### config.mk
export PLATFORM = ihp-sg13g2
export DESIGN_NAME = mul_hilo_ctrl
export DESIGN_NICKNAME = d
export VERILOG_FILES = /design/src/rtl/alu_ops_pkg.sv /design/src/rtl/hilo_reg.sv /design/src/rtl/mul_hilo_ctrl.sv
export SDC_FILE = /design/constraint.sdc
export NUM_CORES = 1
export LEC_CHECK = 0
export BUFFER_PORTS_ARGS = -buffer_cell sg13g2_buf_4
export CAP_MARGIN = 20
export CORE_AREA = 18 18 137 228
export CTS_BUF_LIST = sg13g2_buf_4 sg13g2_buf_8
export DETAILED_ROUTE_END_ITERATION = 8
export DIE_AREA = 0 0 155 246
export PLACE_DENSITY = 0.86
export RECOVER_POWER = 100
export SLEW_MARGIN = 20
export SYNTH_ARGS = -nofsm -noshare
export SYNTH_HDL_FRONTEND = slang
export SYNTH_HIERARCHICAL = 1
export SYNTH_SLANG_ARGS = --single-unit
### constraint.sdc
create_clock -name clk -period 1.1 [get_ports clk]
set_input_delay 0 -clock clk [delete_from_list [all_inputs] [get_ports clk]]
set_output_delay 0 -clock clk [all_outputs]
set_load 0.05 [all_outputs]
### src/rtl/alu_ops_pkg.sv
// alu_ops_pkg
//   Op codes shared by the decoder, the HI/LO controller and the shift-add
//   multiplier. Also holds the state encoding of the multiply controller FSM.
package alu_ops_pkg;

   localparam logic [5:0] OP_MULTU = 6'b011001;  // start multiply
   localparam logic [5:0] OP_MFHI  = 6'b010000;  // read HI
   localparam logic [5:0] OP_MFLO  = 6'b010010;  // read LO
   localparam logic [5:0] OP_OUT   = 6'b111111;  // multiplier unload
   localparam logic [5:0] OP_NOP   = 6'b000000;  // idle

   localparam int unsigned MUL_CNT_W = 5;
   localparam logic [MUL_CNT_W-1:0] MUL_CNT_LAST = 5'd31;

   typedef enum logic [1:0] {
      ST_IDLE    = 2'd0,
      ST_RUN     = 2'd1,
      ST_UNLOAD  = 2'd2,
      ST_CAPTURE = 2'd3
   } mul_state_e;

endpackage : alu_ops_pkg

### src/rtl/hilo_reg.sv
// hilo_reg
//   HI/LO register pair written as one 64-bit value.
//   i_clk    : clock, rising edge
//   i_rst_n  : asynchronous active-low clear of HI and LO
//   i_we     : write enable for the full 64-bit pair
//   i_wdata  : {HI, LO} write data
//   o_hi     : HI read port
//   o_lo     : LO read port
module hilo_reg (
   input  logic        i_clk,
   input  logic        i_rst_n,
   input  logic        i_we,
   input  logic [63:0] i_wdata,
   output logic [31:0] o_hi,
   output logic [31:0] o_lo
);

   logic [31:0] r_hi;
   logic [31:0] r_lo;

   always_ff @(posedge i_clk or negedge i_rst_n) begin
      if (!i_rst_n) begin
         r_hi <= '0;
         r_lo <= '0;
      end else if (i_we) begin
         r_hi <= i_wdata[63:32];
         r_lo <= i_wdata[31:0];
      end
   end

   assign o_hi = r_hi;
   assign o_lo = r_lo;

endmodule : hilo_reg

### src/rtl/mul_hilo_ctrl.sv
// mul_hilo_ctrl
//   Sequences an external 32-cycle shift-add multiplier for MULTU and holds
//   the unsigned 64-bit product in HI/LO for MFHI/MFLO reads.
//   clk         : clock, all state on rising edge
//   reset       : asynchronous active-low reset
//   Signal      : ALU op code from the decoder
//   dataA/dataB : operands, latched when MULTU is accepted
//   mul_signal  : registered code to the multiplier (NOP/MULTU/OUT)
//   mul_dataA/B : latched operands to the multiplier
//   mul_dataOut : product from the multiplier
//   rd_data     : combinational HI/LO read result (0 for other codes)
//   busy        : multiply in progress
//   done        : one-cycle pulse when HI/LO are updated
//   stall       : MFHI/MFLO requested while busy
module mul_hilo_ctrl
   import alu_ops_pkg::*;
#(
   parameter logic [5:0] MULTU = OP_MULTU,
   parameter logic [5:0] MFHI  = OP_MFHI,
   parameter logic [5:0] MFLO  = OP_MFLO,
   parameter logic [5:0] OUT   = OP_OUT,
   parameter logic [5:0] NOP   = OP_NOP
) (
   input  logic        clk,
   input  logic        reset,
   input  logic [5:0]  Signal,
   input  logic [31:0] dataA,
   input  logic [31:0] dataB,
   output logic [5:0]  mul_signal,
   output logic [31:0] mul_dataA,
   output logic [31:0] mul_dataB,
   input  logic [63:0] mul_dataOut,
   output logic [31:0] rd_data,
   output logic        busy,
   output logic        done,
   output logic        stall
);

   mul_state_e               r_state;
   mul_state_e               w_state_nxt;
   logic [MUL_CNT_W-1:0]     r_cnt;
   logic [MUL_CNT_W-1:0]     w_cnt_nxt;
   logic [5:0]               r_mul_signal;
   logic [5:0]               w_sig_nxt;
   logic [31:0]              r_mul_dataA;
   logic [31:0]              r_mul_dataB;
   logic                     r_done;
   logic                     w_latch;
   logic                     w_capture;
   logic [31:0]              w_hi;
   logic [31:0]              w_lo;
   logic                     w_busy;
   logic                     w_is_rd;

   // mul_signal is registered, so the code for the next cycle is chosen here
   // together with the next state; IDLE always issues NOP so each RUN entry
   // shows the multiplier a NOP->MULTU edge.
   always_comb begin
      w_state_nxt = r_state;
      w_cnt_nxt   = r_cnt;
      w_sig_nxt   = NOP;
      w_latch     = 1'b0;
      w_capture   = 1'b0;
      case (r_state)
         ST_IDLE: begin
            if (Signal == MULTU) begin
               w_state_nxt = ST_RUN;
               w_cnt_nxt   = '0;
               w_sig_nxt   = MULTU;
               w_latch     = 1'b1;
            end
         end
         ST_RUN: begin
            w_cnt_nxt = r_cnt + 5'd1;
            if (r_cnt == MUL_CNT_LAST) begin
               w_state_nxt = ST_UNLOAD;
               w_sig_nxt   = OUT;
            end else begin
               w_sig_nxt   = MULTU;
            end
         end
         ST_UNLOAD: begin
            w_state_nxt = ST_CAPTURE;
         end
         ST_CAPTURE: begin
            w_capture   = 1'b1;
            w_state_nxt = ST_IDLE;
         end
         default: begin
            w_state_nxt = ST_IDLE;
         end
      endcase
   end

   always_ff @(posedge clk or negedge reset) begin
      if (!reset) begin
         r_state      <= ST_IDLE;
         r_cnt        <= '0;
         r_mul_signal <= NOP;
         r_done       <= 1'b0;
      end else begin
         r_state      <= w_state_nxt;
         r_cnt        <= w_cnt_nxt;
         r_mul_signal <= w_sig_nxt;
         r_done       <= w_capture;
      end
   end

   // Operands only move on acceptance, so a MULTU while busy leaves them alone.
   always_ff @(posedge clk or negedge reset) begin
      if (!reset) begin
         r_mul_dataA <= '0;
         r_mul_dataB <= '0;
      end else if (w_latch) begin
         r_mul_dataA <= dataA;
         r_mul_dataB <= dataB;
      end
   end

   hilo_reg u_hilo (
      .i_clk   (clk),
      .i_rst_n (reset),
      .i_we    (w_capture),
      .i_wdata (mul_dataOut),
      .o_hi    (w_hi),
      .o_lo    (w_lo)
   );

   assign w_busy  = (r_state != ST_IDLE);
   assign w_is_rd = (Signal == MFHI) || (Signal == MFLO);

   always_comb begin
      rd_data = '0;
      if (Signal == MFHI) begin
         rd_data = w_hi;
      end else if (Signal == MFLO) begin
         rd_data = w_lo;
      end
   end

   assign mul_signal = r_mul_signal;
   assign mul_dataA  = r_mul_dataA;
   assign mul_dataB  = r_mul_dataB;
   assign busy       = w_busy;
   assign done       = r_done;
   assign stall      = w_is_rd && w_busy;

endmodule : mul_hilo_ctrl

Word level (Yosys, flattened, before mapping)
Cells that the tools add are included.
{"block": "classes", "n_reduce_logical": 7, "add_sub_neg": 1, "n_eq_ne": 9, "n_mux": 13}
{"op": "$mux 32", "count": 2}
{"op": "$eq 6x5->1 const B", "count": 3}
{"op": "$pmux 6 s2", "count": 1}
{"op": "$mux 5", "count": 2}
{"op": "$pmux 5 s2", "count": 1}
{"op": "$pmux 2 s4", "count": 1}
{"op": "$mux 6", "count": 1}
{"op": "$add 5x1->5 const B", "count": 1}
{"op": "$eq 5x5->1 const B", "count": 1}
{"op": "$eq 2x2->1 const B", "count": 2}
{"op": "$mux 2", "count": 2}
{"op": "$ne 2x2->1 const B", "count": 2}
{"op": "$reduce_and 2->1", "count": 2}
{"op": "$reduce_bool 2->1", "count": 2}
{"op": "$mux 1", "count": 3}
{"op": "$eq 2x1->1 const B", "count": 1}
{"op": "$logic_not 2->1", "count": 1}
{"op": "$logic_and 1x1->1", "count": 1}
{"op": "$logic_or 1x1->1", "count": 1}
{"block": "word_totals", "output_inout_bits": 105, "reg_bits": 142, "inputBits": 136, "wordCells": 38}

Logic depth before layout (Yosys ltp)
{"block": "logic_depth", "word_depth": 3, "depth_mapped": 6, "depth_no_buf": 4}

Modules after synthesis
The synthesis kept the hierarchy.
{"module": "mul_hilo_ctrl", "area_each_um2": 6279.6, "cells_each": 301, "n_inst": 1, "seq_area_each_um2": 3625.2}
{"module": "hilo_reg", "area_each_um2": 4621.3, "cells_each": 135, "n_inst": 1, "seq_area_each_um2": 3135.3}

Worst setup path before layout
No wires, ideal clock.
{"block": "synth_path", "path_type": "reg-to-reg", "start": "reg r_state[0]", "end": "reg r_mul_dataA[0], in the netlist mul_dataA[0]", "setup_time_ns": 0.123, "n_path_buf": 3, "arrival_time_ns": 0.955, "t_required_ns": 0.977, "period_less_slack_ns": 1.079, "setup_slack_ns": 0.021, "stages_incl_launch_ff": 7, "path_cell_list": "dfrbpq_1 > buf_2 > or2_1 > nor2_2 > buf_8 > buf_8 > mux2_1"}
{"block": "synth_between", "elab_chain_cells": 2}
{"item": "start, declared", "line": "mul_hilo_ctrl.sv:39", "rtl": "mul_state_e r_state;"}
{"item": "start signal, assigned", "line": "mul_hilo_ctrl.sv:102", "rtl": "r_state <= w_state_nxt;"}
{"item": "$logic_not 2->1", "line": "mul_hilo_ctrl.sv:64", "rtl": "case (r_state)"}
{"item": "$mux 1", "line": "mul_hilo_ctrl.sv:64"}
{"item": "end signal, assigned", "line": "mul_hilo_ctrl.sv:115", "rtl": "r_mul_dataA <= dataA;"}
{"item": "end, declared", "line": "mul_hilo_ctrl.sv:45", "rtl": "logic [31:0] r_mul_dataA;"}
No other way between the ends.
A chain may end at the register's enable or synchronous reset.

Worst setup path after layout
{"block": "layout_path", "start": "reg r_state[1]", "end": "reg r_mul_dataB[2], in the netlist mul_dataB[2]"}
{"block": "layout_between", "elab_chain_cells": 2}
{"item": "$logic_not 2->1", "line": "mul_hilo_ctrl.sv:64"}
{"item": "$mux 1", "line": "mul_hilo_ctrl.sv:64"}
{"item": "end signal, assigned", "line": "mul_hilo_ctrl.sv:116", "rtl": "r_mul_dataB <= dataB;"}
{"item": "end, declared", "line": "mul_hilo_ctrl.sv:46", "rtl": "logic [31:0] r_mul_dataB;"}
No other way between the ends.

==> impl_metrics.json <==
{
  "status": "finished with violations",
  "violations": "fanout limit",
  "antenna_found_initial": 0,
  "ios": 241,
  "finalHoldViolCount": 0,
  "drc": 0,
  "cp-start-kind": "flip-flop",
  "routed_via_density": 5.79,
  "overflow": 0,
  "die-height_um": 246,
  "min_period_ns": 1.09,
  "max_stage_delay_ns": 0.26,
  "insertion_delay_ns": 0.30,
  "worstPathMaxFanout": 8,
  "hold_slack_ns": 0.196,
  "drv_fanout": 1,
  "fin_cells": 906,
  "synth_nets": 572,
  "grt_pass1_wl_um": 48100,
  "rrSetupSlack_ns": 0.006,
  "vias": 5247,
  "ys_seq_area_share_pct": 62.0,
  "synthToLayoutAreaGrowth_pct": 55.8,
  "die_w_um": 155,
  "cts_max_path_buffers": 3,
  "row_count": 55,
  "layout_commonest_cell": "buf_1",
  "slowest_stage": "buf_1",
  "relSlewSlack_pct": 88.6,
  "ys_ff_latch": 138,
  "p_per_area_mw_per_mm2": 903,
  "fin_crit_sh_pct": 99.5,
  "initial_core_util_pct": 44.2,
  "r2r_end": "mul_dataB[2]",
  "root_buffer": "buf_8",
  "cts-buffers-inserted": 49,
  "num_tap_cells": 0,
  "holdPathStages": 5,
  "wl_per_cell_um": 35.7,
  "gp_congestion": 0.607,
  "use_metal2_pct": 28.6,
  "cts_setup_buffers": 0,
  "hp-class": "primary input to flip-flop",
  "finClkSkew_ns": 0.00529,
  "cts_htree_levels": 5,
  "maxCapViolations": 0,
  "min_to": "r_state[0]",
  "rsz0062_at_grt": "yes",
  "total_power_mw": 15.3,
  "cts_sinks": 138,
  "setup_viol": 0,
  "multi_input_area_sq_mm": 0.00350,
  "groute.usage.overall_pct": 11.4,
  "diodes": 0,
  "r2r_cells": 4,
  "fin_ws_ns": 0.00552,
  "end_kind": "flip-flop",
  "drive_gt1_share_pct": 24.3,
  "crit_required_ns": 1.27,
  "ys_warn_count": 4,
  "synth.avg_cell_area_sq_um": 25.0,
  "placed_cells": 718,
  "peakVddDrop_mv": 16.9,
  "seq_area_sq_mm": 0.00676,
  "cp_cell_sequence": "or2_1 > nor2_2 > buf_1 > mux2_1",
  "drt_iter0_markers": 326,
  "core_sq_mm": 0.0246,
  "portBuffers": 240,
  "synth_cell_types": 23,
  "cts_tree": "built",
  "busiest_layer": "Metal2",
  "drv_slew": 0,
  "hpwl_um": 21000,
  "grt_pass1_vias": 5723,
  "ctsResizeCount": 0,
  "hp-start": "Signal[2]",
  "syn_area_sq_mm": 0.0109,
  "p_leak_nw": 679,
  "die_area_sq_mm": 0.0381,
  "r2r_start": "r_state[1]",
  "tightestPinTransition_ns": 0.286,
  "synthCells": 436,
  "metal3_usage_pct": 18.0,
  "ant_nets": 0,
  "drt_wl_total_um": 32300,
  "final_cell_mix": "buf_1 (147), buf_4 (139), dfrbpq_1 (138)",
  "n_fill_cell": 955,
  "dp_slack_ns": 0.0397,
  "max_freq_mhz": 914,
  "firstDrtPassIters": 4,
  "critPathArrivalTime_ns": 1.26,
  "path_class": "flip-flop to flip-flop",
  "nets": 1034,
  "grt_util_metal4_pct": 0.117,
  "clkSlewWorstSetupHoldPaths_ns": 0.02,
  "grt_max_degree": 17
}
-- layout make-up --
cell class                      instances  area share, %
Timing Repair Buffer                  442           32.3
Multi-Input combinational cell        261           20.6
Sequential cell                       138           39.8
Clock inverter                         10          0.321
Inverter                                6          0.192
Clock buffer                           49           6.81
-- how the worst max path moves through the flow --
| stage | to | cells past startpoint | startpoint |
|---|---|---|---|
| after floorplan | mul_dataA[0] | 6 | r_state[0] |
| after global placement | mul_dataA[16] | 7 | Signal[5] |
| after detailed placement | mul_dataA[16] | 7 | Signal[5] |
| after CTS | mul_dataA[20] | 5 | r_state[1] |
| after global routing | mul_dataB[4] | 4 | r_state[1] |
| final | mul_dataB[2] | 4 | r_state[1] |
-- Yosys cell counts --
library cell	number	area [sq um]
nor2b_1	34	308
nand3_1	1	9.07
mux2_2	4	79.8
a21o_1	1	12.7
buf_2	1	9.07
nand2b_1	3	27.2
mux2_1	125	2270
and4_1	1	14.5
buf_16	7	318
buf_1	16	116
and2_1	3	27.2
or4_1	2	29.0
nor3_1	3	27.2
nor2_1	35	254
nand3b_1	1	12.7
dfrbpq_1	138	6760
or2_1	1	9.07
inv_1	6	32.7
a21oi_1	33	299
nand2_1	4	29.0
o21ai_1	9	81.6
buf_8	7	165
nor2_2	1	10.9
-- report_power, final --
group,internal [mW],switching [mW]
Sequential,7.56,0.275
Combinational,1.01,1.50
Clock,3.28,1.71
Total,11.9,3.49
-- per-stage QoR --
| step | util (%) | area (sq um) | TNS [ns] |
|---|---|---|---|
| global placement | 58.7 | 14500 | 0 |
| finish | 68.9 | 17000 | 0 |
| CTS | 72.2 | 17800 | 0 |
| detailed placement | 58.7 | 14500 | 0 |
| floorplan | - | 10900 | 0 |
| global route | 68.9 | 17000 | -0.608 |
-- cells by family after synthesis --
| logic type | synth area share (%) |
|---|---|
| DFF | 62.0 |
| AOI/OAI and AO/OA | 3.61 |
| muxes | 21.5 |
| and+or+nand+nor | 6.96 |
| buffers and inverters | 5.88 |
-- routing by layer --
layer | routed length [um] | vias to the layer above
Metal1 | - | 2551
Metal2 | 16600 | 2568
Metal3 | 15000 | 128
Metal4 | 717 | 0
Metal5 | 0 | -
-- what timing repair did --
item / 4_1_cts / 5_1_grt
hold buffers: 129 / 0
setup endpoints to repair: 0 / 19
endpoints found under the hold margin: 129 / 0
-- registers in the layout, indices dropped and copies added (netlist names) --
name and cells:
mul_dataA 32, mul_dataB 32, u_hilo/o_hi 32, u_hilo/o_lo 32, r_cnt 5, mul_signal 2
r_state 2, done 1
-- critical path, delay by kind of cell (launching register included) --
| kind | cells | cell delay [ns] |
|---|---|---|
| muxes | 1 | 0.24 |
| DFF | 1 | 0.19 |
| and+or+nand+nor | 2 | 0.28 |
| buffers and inverters | 1 | 0.26 |
No activity file was read; power rests on OpenSTA's default activity.
